File: src/rtl/ti3_present_sbox_pipe_if.sv
// Valid/ready stream bundle carrying three input shares, fresh randomness and
// three output shares for the masked PRESENT S-box layer.
interface ti3_present_sbox_pipe_if #(
    parameter int unsigned NUM_SBOX = 16
) ();
    localparam int unsigned RND_W = 16 * NUM_SBOX;

    logic                  in_valid;
    logic                  in_ready;
    logic [4*NUM_SBOX-1:0] in_sh0;
    logic [4*NUM_SBOX-1:0] in_sh1;
    logic [4*NUM_SBOX-1:0] in_sh2;
    logic [RND_W-1:0]      rnd;
    logic                  out_valid;
    logic                  out_ready;
    logic [4*NUM_SBOX-1:0] out_sh0;
    logic [4*NUM_SBOX-1:0] out_sh1;
    logic [4*NUM_SBOX-1:0] out_sh2;

    modport master (
        output in_valid, in_sh0, in_sh1, in_sh2, rnd, out_ready,
        input  in_ready, out_valid, out_sh0, out_sh1, out_sh2
    );

    modport slave (
        input  in_valid, in_sh0, in_sh1, in_sh2, rnd, out_ready,
        output in_ready, out_valid, out_sh0, out_sh1, out_sh2
    );
endinterface

File: src/rtl/ti3_present_sbox_pipe.sv
// Three-share threshold implementation of the PRESENT S-box layer, S = Q2(Q1(x)),
// as a 3-stage pipeline that advances as a whole under a single enable.
module ti3_present_sbox_pipe #(
    parameter int unsigned NUM_SBOX     = 16,
    parameter bit          ZERO_ON_IDLE = 1'b1,
    parameter int unsigned RND_W        = 16 * NUM_SBOX
) (
    input logic                    clk,
    input logic                    rst_n,
    ti3_present_sbox_pipe_if.slave bus
);
    localparam int unsigned W = 4 * NUM_SBOX;

    // Nine expanded nibbles per S-box; entry 3*i+j depends only on shares i and j.
    typedef logic [8:0][3:0] exp_t;

    // One cross term of a quadratic layer for share pair (a = share i, b = share j).
    // Bit order within a nibble is {x, y, z, w} = {[3], [2], [1], [0]}.
    function automatic logic [3:0] q_term(input logic       layer2,
                                          input logic [3:0] a,
                                          input logic [3:0] b,
                                          input logic       lin,
                                          input logic       cst);
        logic [3:0] g;
        logic [3:0] f;
        g[3] = lin & (a[2] ^ a[1] ^ a[0]);
        g[2] = (lin & (a[2] ^ a[1])) ^ cst;
        g[1] = (lin & (a[3] ^ a[1])) ^ cst ^ (a[2] & b[0]) ^ (a[1] & b[0]);
        g[0] = (lin & a[0]) ^ cst ^ (a[3] & b[2]) ^ (a[3] & b[1]) ^ (a[2] & b[1]);
        f[3] = (lin & (a[2] ^ a[1] ^ a[0])) ^ (a[3] & b[0]);
        f[2] = (lin & a[3]) ^ (a[1] & b[0]);
        f[1] = (lin & (a[2] ^ a[1])) ^ (a[3] & b[0]);
        f[0] = (lin & a[1]) ^ (a[2] & b[0]);
        return layer2 ? f : g;
    endfunction

    // Linear terms sit on the diagonal shares, the constant only on share (0,0).
    function automatic exp_t expand(input logic       layer2,
                                    input logic [3:0] s0,
                                    input logic [3:0] s1,
                                    input logic [3:0] s2);
        exp_t e;
        e[0] = q_term(layer2, s0, s0, 1'b1, 1'b1);
        e[1] = q_term(layer2, s0, s1, 1'b0, 1'b0);
        e[2] = q_term(layer2, s0, s2, 1'b0, 1'b0);
        e[3] = q_term(layer2, s1, s0, 1'b0, 1'b0);
        e[4] = q_term(layer2, s1, s1, 1'b1, 1'b0);
        e[5] = q_term(layer2, s1, s2, 1'b0, 1'b0);
        e[6] = q_term(layer2, s2, s0, 1'b0, 1'b0);
        e[7] = q_term(layer2, s2, s1, 1'b0, 1'b0);
        e[8] = q_term(layer2, s2, s2, 1'b1, 1'b0);
        return e;
    endfunction

    // Returns {sh2, sh1, sh0}; the two mask nibbles cancel in the share XOR.
    function automatic logic [11:0] compress(input exp_t e, input logic [7:0] r);
        logic [3:0] c0;
        logic [3:0] c1;
        logic [3:0] c2;
        c0 = e[0] ^ e[1] ^ e[2] ^ r[3:0];
        c1 = e[3] ^ e[4] ^ e[5] ^ r[7:4];
        c2 = e[6] ^ e[7] ^ e[8] ^ r[3:0] ^ r[7:4];
        return {c2, c1, c0};
    endfunction

    logic                    adv;
    logic                    e1_valid_q, e2_valid_q, out_valid_q;
    exp_t [NUM_SBOX-1:0]     e1_q, e1_d;
    exp_t [NUM_SBOX-1:0]     e2_q, e2_d;
    logic [RND_W-1:0]        e1_rnd_q;
    logic [8*NUM_SBOX-1:0]   e2_rnd_q, e2_rnd_d;
    logic [W-1:0]            out_sh0_q, out_sh1_q, out_sh2_q;
    logic [W-1:0]            out_sh0_d, out_sh1_d, out_sh2_d;

    assign adv           = ~out_valid_q | bus.out_ready;
    assign bus.in_ready  = adv;
    assign bus.out_valid = out_valid_q;
    assign bus.out_sh0   = out_sh0_q;
    assign bus.out_sh1   = out_sh1_q;
    assign bus.out_sh2   = out_sh2_q;

    for (genvar k = 0; k < NUM_SBOX; k++) begin : g_sbox
        logic [11:0] c1;
        logic [11:0] c2;

        assign e1_d[k] = expand(1'b0, bus.in_sh0[4*k +: 4], bus.in_sh1[4*k +: 4],
                                bus.in_sh2[4*k +: 4]);
        assign c1      = compress(e1_q[k], e1_rnd_q[16*k +: 8]);
        assign e2_d[k] = expand(1'b1, c1[3:0], c1[7:4], c1[11:8]);
        // Layer-2 masks ride along one stage so rnd is consumed only at acceptance.
        assign e2_rnd_d[8*k +: 8] = e1_rnd_q[16*k+8 +: 8];
        assign c2      = compress(e2_q[k], e2_rnd_q[8*k +: 8]);
        assign out_sh0_d[4*k +: 4] = c2[3:0];
        assign out_sh1_d[4*k +: 4] = c2[7:4];
        assign out_sh2_d[4*k +: 4] = c2[11:8];
    end

    always_ff @(posedge clk or negedge rst_n) begin
        if (!rst_n) begin
            e1_valid_q  <= 1'b0;
            e2_valid_q  <= 1'b0;
            out_valid_q <= 1'b0;
            e1_q        <= '0;
            e1_rnd_q    <= '0;
            e2_q        <= '0;
            e2_rnd_q    <= '0;
            out_sh0_q   <= '0;
            out_sh1_q   <= '0;
            out_sh2_q   <= '0;
        end else if (adv) begin
            e1_valid_q  <= bus.in_valid;
            e2_valid_q  <= e1_valid_q;
            out_valid_q <= e2_valid_q;

            if (bus.in_valid) begin
                e1_q     <= e1_d;
                e1_rnd_q <= bus.rnd;
            end else if (ZERO_ON_IDLE) begin
                e1_q     <= '0;
                e1_rnd_q <= '0;
            end

            if (e1_valid_q) begin
                e2_q     <= e2_d;
                e2_rnd_q <= e2_rnd_d;
            end else if (ZERO_ON_IDLE) begin
                e2_q     <= '0;
                e2_rnd_q <= '0;
            end

            if (e2_valid_q) begin
                out_sh0_q <= out_sh0_d;
                out_sh1_q <= out_sh1_d;
                out_sh2_q <= out_sh2_d;
            end else if (ZERO_ON_IDLE) begin
                out_sh0_q <= '0;
                out_sh1_q <= '0;
                out_sh2_q <= '0;
            end
        end
    end
endmodule

File: src/flat_wrapper.sv
// flat-port wrapper written by rule: the top's interface ports become plain ports
module ti3_present_sbox_pipe_flat 
#(
    parameter int unsigned NUM_SBOX     = 16,
    parameter bit          ZERO_ON_IDLE = 1'b1,
    parameter int unsigned RND_W        = 16 * NUM_SBOX
)
  (clk, rst_n, bus_in_valid, bus_in_sh0, bus_in_sh1, bus_in_sh2, bus_rnd, bus_out_ready, bus_in_ready, bus_out_valid, bus_out_sh0, bus_out_sh1, bus_out_sh2);
  ti3_present_sbox_pipe_if #(.NUM_SBOX(NUM_SBOX)) bus_i ();
  input logic clk;
  input logic rst_n;
  input wire logic [$bits(bus_i.in_valid)-1:0] bus_in_valid;
  input wire logic [$bits(bus_i.in_sh0)-1:0] bus_in_sh0;
  input wire logic [$bits(bus_i.in_sh1)-1:0] bus_in_sh1;
  input wire logic [$bits(bus_i.in_sh2)-1:0] bus_in_sh2;
  input wire logic [$bits(bus_i.rnd)-1:0] bus_rnd;
  input wire logic [$bits(bus_i.out_ready)-1:0] bus_out_ready;
  output wire logic [$bits(bus_i.in_ready)-1:0] bus_in_ready;
  output wire logic [$bits(bus_i.out_valid)-1:0] bus_out_valid;
  output wire logic [$bits(bus_i.out_sh0)-1:0] bus_out_sh0;
  output wire logic [$bits(bus_i.out_sh1)-1:0] bus_out_sh1;
  output wire logic [$bits(bus_i.out_sh2)-1:0] bus_out_sh2;
  assign bus_i.in_valid = bus_in_valid;
  assign bus_i.in_sh0 = bus_in_sh0;
  assign bus_i.in_sh1 = bus_in_sh1;
  assign bus_i.in_sh2 = bus_in_sh2;
  assign bus_i.rnd = bus_rnd;
  assign bus_i.out_ready = bus_out_ready;
  assign bus_in_ready = bus_i.in_ready;
  assign bus_out_valid = bus_i.out_valid;
  assign bus_out_sh0 = bus_i.out_sh0;
  assign bus_out_sh1 = bus_i.out_sh1;
  assign bus_out_sh2 = bus_i.out_sh2;
  ti3_present_sbox_pipe #(.NUM_SBOX(NUM_SBOX), .ZERO_ON_IDLE(ZERO_ON_IDLE), .RND_W(RND_W)) u_core (.clk(clk), .rst_n(rst_n), .bus(bus_i));
endmodule
File: config.mk
export PLATFORM = asap7
export DESIGN_NAME = ti3_present_sbox_pipe_flat
export DESIGN_NICKNAME = d
export VERILOG_FILES = /design/src/rtl/ti3_present_sbox_pipe_if.sv /design/src/rtl/ti3_present_sbox_pipe.sv /design/src/flat_wrapper.sv
export SDC_FILE = /design/constraint.sdc
export NUM_CORES = 2
export LEC_CHECK = 0
export ABC_AREA = 1
export BUFFER_PORTS_ARGS = -buffer_cell BUFx2_ASAP7_75t_R
export CAP_MARGIN = 20
export CORE_UTILIZATION = 65
export CORNER = TC
export DETAILED_ROUTE_END_ITERATION = 7
export PLACE_DENSITY = 0.95
export SETUP_SLACK_MARGIN = 2.0
export SYNTH_ARGS = -nofsm -noshare
export SYNTH_HDL_FRONTEND = slang
export SYNTH_SLANG_ARGS = --single-unit
File: constraint.sdc
# times in ps, capacitances in fF
create_clock -name clk -period 560 [get_ports clk]
set_input_delay 56 -clock clk [delete_from_list [all_inputs] [get_ports clk]]
set_output_delay 56 -clock clk [all_outputs]
set_load 5 [all_outputs]
==> run metrics <==
status=complete, but fails checks; failing checks=slew limit; adder-cell share of the synthesized area=less than 1%; Clock Sinks=1443; drt initial violations=4693; Post-DRT Antenna Nets=0; Syn. warnings=1; P&R area growth vs syn=21.53%; area leader, netlist=DFFASRHQNx1; Worst Setup End Kind=primary output; WL per Instance=~3.8 µm; vias in the first global route=a little under 90000; CTS H-tree depth=3; routed wire length=41610 µm; ant diodes=0; DRT Pass-1 Iters=7; Seq/Total Area, Yosys=between 40% and 50%; share of cells above drive strength 1=around two fifths; DR vias=101200; TritonCTS buffer count=76; DRC Markers=0; RSZ-0062 raised after global routing=false; M2 usage in global routing=approximately 44%; Reg power frac=~29%; core region area=1763 µm²; WL M3=21140 µm; Yosys cell types=26; Max VDD drop=0.005071 V; Site Rows=around 160; Mean Syn Cell Area=~0.16 µm²; wl on M2=~8100 µm; Synth area leaders=DFFASRHQNx1 47%, XOR2x2 14%, AO32x1 9.5%; RD Place Congestion=0.5922; clock-pin transition on the worst setup and hold timing paths=28 ps; worst-margin pin slew=341.5 ps; worst r2r src=u_core.bus.out_valid; GR Util All Layers=a little under a quarter; Max Clock Freq=roughly 1.9 GHz; Int Power=8.248 mW; final setup fails=0; fin nets=11070; gr busiest metal=M3; type of origin of the critical path=flip-flop; max-slew violations=96; Initial Util=between 60 and 70%; required time worst endpoint=between 500 and 600 ps; CTS tree=built; simple-gate share of the synthesized area=8.445%; number of synthesized register bits=1443; WS Path Type=reg -> out; xor/xnor share of the synthesized area=a little under a fifth; Hold Crit Class=in -> reg; final clock period utilization by the worst path=95.56%; leakage power=roughly 900 nW; Clock Path Buffers=3; Hold Path End=u_core.e1_rnd_q[219]; worst skew pair latency=roughly 120 ps; port bufs=approximately 650; largest fanout on the critical path=about 100; final core utilization=between 70% and 80%; P per Cell Area=10240 nW/µm²; first-pass GRT wire length=55830 µm; Comb pwr share=54.8%; Worst Skew=about 15 ps; Worst EP arrival=479 ps; Avg Vias per Cell=9.147; Clock power frac=16.0%; worst reg2reg path endpoint=u_core.e1_rnd_q[133]; M4 wire length=approximately 8000 µm; Die Height=about 44 µm; Total Power=approximately 14 mW; Synth Instances=just over 7000; share of the synthesized area in the top cell type=a little under half; grt total ovfl=0; R2R Setup Slk=between 50 and 60 ps; dpl hpwl=around 19000 µm; crit path time final=535.1 ps; synthesized cell area=1156 µm²; Final Hold Fails=0; worst hold start=bus_rnd[219]; Slew HR=-6.706%; compound-gate portion of the synthesized area=17.97%; Net Sw Power=6.136 mW; R2R depth=6; M4 Track Usage GR=between 7 and 8%; WHS Path Cells=5; Die X=44.17 µm; grt M3 use=between 50% and 60%; Clock Tree Root=BUFx8; largest family of logic cells by synthesized area=XOR/XNOR gates; post-route setup TNS=0 ps; setup bufs post-CTS=0; largest net degree at the start of global routing=191; die area=about 2000 µm²; switch share=between 40% and 50%; IO Pins=~650; # Max-Cap Violations=0
power by group through the flow:
stage | sequential [mW] | combinational, mW | clock, mW
after floorplan | 4.02 | 5.96 | 0
after global placement | 4.11 | 6.84 | 0
after detailed placement | 4.14 | 6.99 | 0
after CTS | 4.09 | 7.30 | 2.19
after global routing | 4.20 | 7.94 | 2.33
final | 4.19 | 7.89 | 2.31
cells in the mapped netlist:
master and n:
BUFx3 50, INVx1 1204, NOR2x2 2, OA21x2 53, NAND2x2 5, XOR2x1 16, AND3x1 50, DFFASRHQNx1 1443
NAND2x1 414, INVx2 2, OR3x1 76, OR2x2 64, AO21x1 106, XOR2x2 1018, XNOR2x1 1, AO32x1 945
NOR2x1 303, AOI21x1 78, OAI21x1 125, NAND3x1 4, BUFx2 359, AND2x2 190, TIEHIx1 1, OAI22x1 406
XNOR2x2 336, MAJx2 1
logic make-up after synthesis:
kind of cell	Yosys count
compound gates	1713
xor+xnor	1371
fa+ha+maj	1
buf+inv	1615
flops	1443
other cells	1
simple gates	1108
layout by cell type, fill, tap and decap left out, drive strengths merged:
cell type / netlist / final
BUF: 409 / 2382
DFFASRHQN: 1443 / 1443
TIEHI: 1 / 1443
INV: 1206 / 1218
XOR2: 1034 / 1034
AO32: 945 / 945
NAND2: 419 / 419
OAI22: 406 / 406
XNOR2: 337 / 337
NOR2: 305 / 305
AND2: 190 / 190
OAI21: 125 / 125
AO21: 106 / 106
AOI21: 78 / 78
OR3: 76 / 76
OR2: 64 / 64
OA21: 53 / 53
AND3: 50 / 50
NAND3: 4 / 4
CKINVDC: 0 / 2
MAJ: 1 / 1
state kept, by name, summed over array words and instances (netlist names):
name                  count
u_core.bus.out_sh2       64
u_core.bus.out_valid      1
u_core.e2_q             480
u_core.bus.out_sh0       64
u_core.e1_valid_q         1
u_core.e2_rnd_q         128
u_core.bus.out_sh1       64
u_core.e1_q             384
u_core.e1_rnd_q         256
u_core.e2_valid_q         1
what timing repair did:
action                     4_1_cts  5_1_grt
resized for setup                4        4
hold endpoints to repair       662        1
hold buffers                  1485        1
setup endpoints to repair        1        1
layout make-up:
class / instances / area, µm²
well taps: 388 / 11.31
clock inverters: 14 / 1.560
clock buffers: 124 / 30.56
inverters: 1206 / 53.32
multi-input cells: 4193 / 525.7
fillers: 4402 / 357.8
flip-flops and latches: 1443 / 547.0
repair buffers: 2258 / 172.4
tie cells: 1443 / 63.12
worst max-delay path by stage:
stage / from / endpoint / slack, ps / depth (start not counted)
2_1_floorplan: u_core.bus.out_valid / bus_in_ready / 282 / 5
3_3_place_gp: u_core.bus.out_valid / u_core.e1_q[90] / 94 / 4
3_5_place_dp: u_core.bus.out_valid / u_core.bus.out_sh2[11] / 84 / 4
4_1_cts: u_core.bus.out_valid / bus_out_valid / 5 / 3
5_1_grt: u_core.bus.out_valid / bus_out_valid / 15 / 3
6_report: u_core.bus.out_valid / bus_out_valid / 25 / 3
layer usage:
metal	part of all wire, %	vias up
M1	-	29610
M2	20	50130
M3	51	17860
M4	19	3529
M5	10	103
M6	0.19	18
M7	0.14	-
through the flow:
step	worst slack (ps)	hold slack, ps	instance area [µm²]	std cells
2_1_floorplan	281.8	34.84	1219	8694
3_3_place_gp	93.71	55.32	1261	9438
3_5_place_dp	84.08	55.59	1261	9438
4_1_cts	4.906	0.02205	1402	11060
5_1_grt	14.73	1.289	1405	11070
6_report	24.88	6.429	1405	11070
critical path, stage by stage (launching register included):
cell and delay [ps]:
DFFASRHQNx1 68, BUFx5 76, CKINVDCx8 67, BUFx2 66
Note: power is estimated with default switching activity, not from simulation.
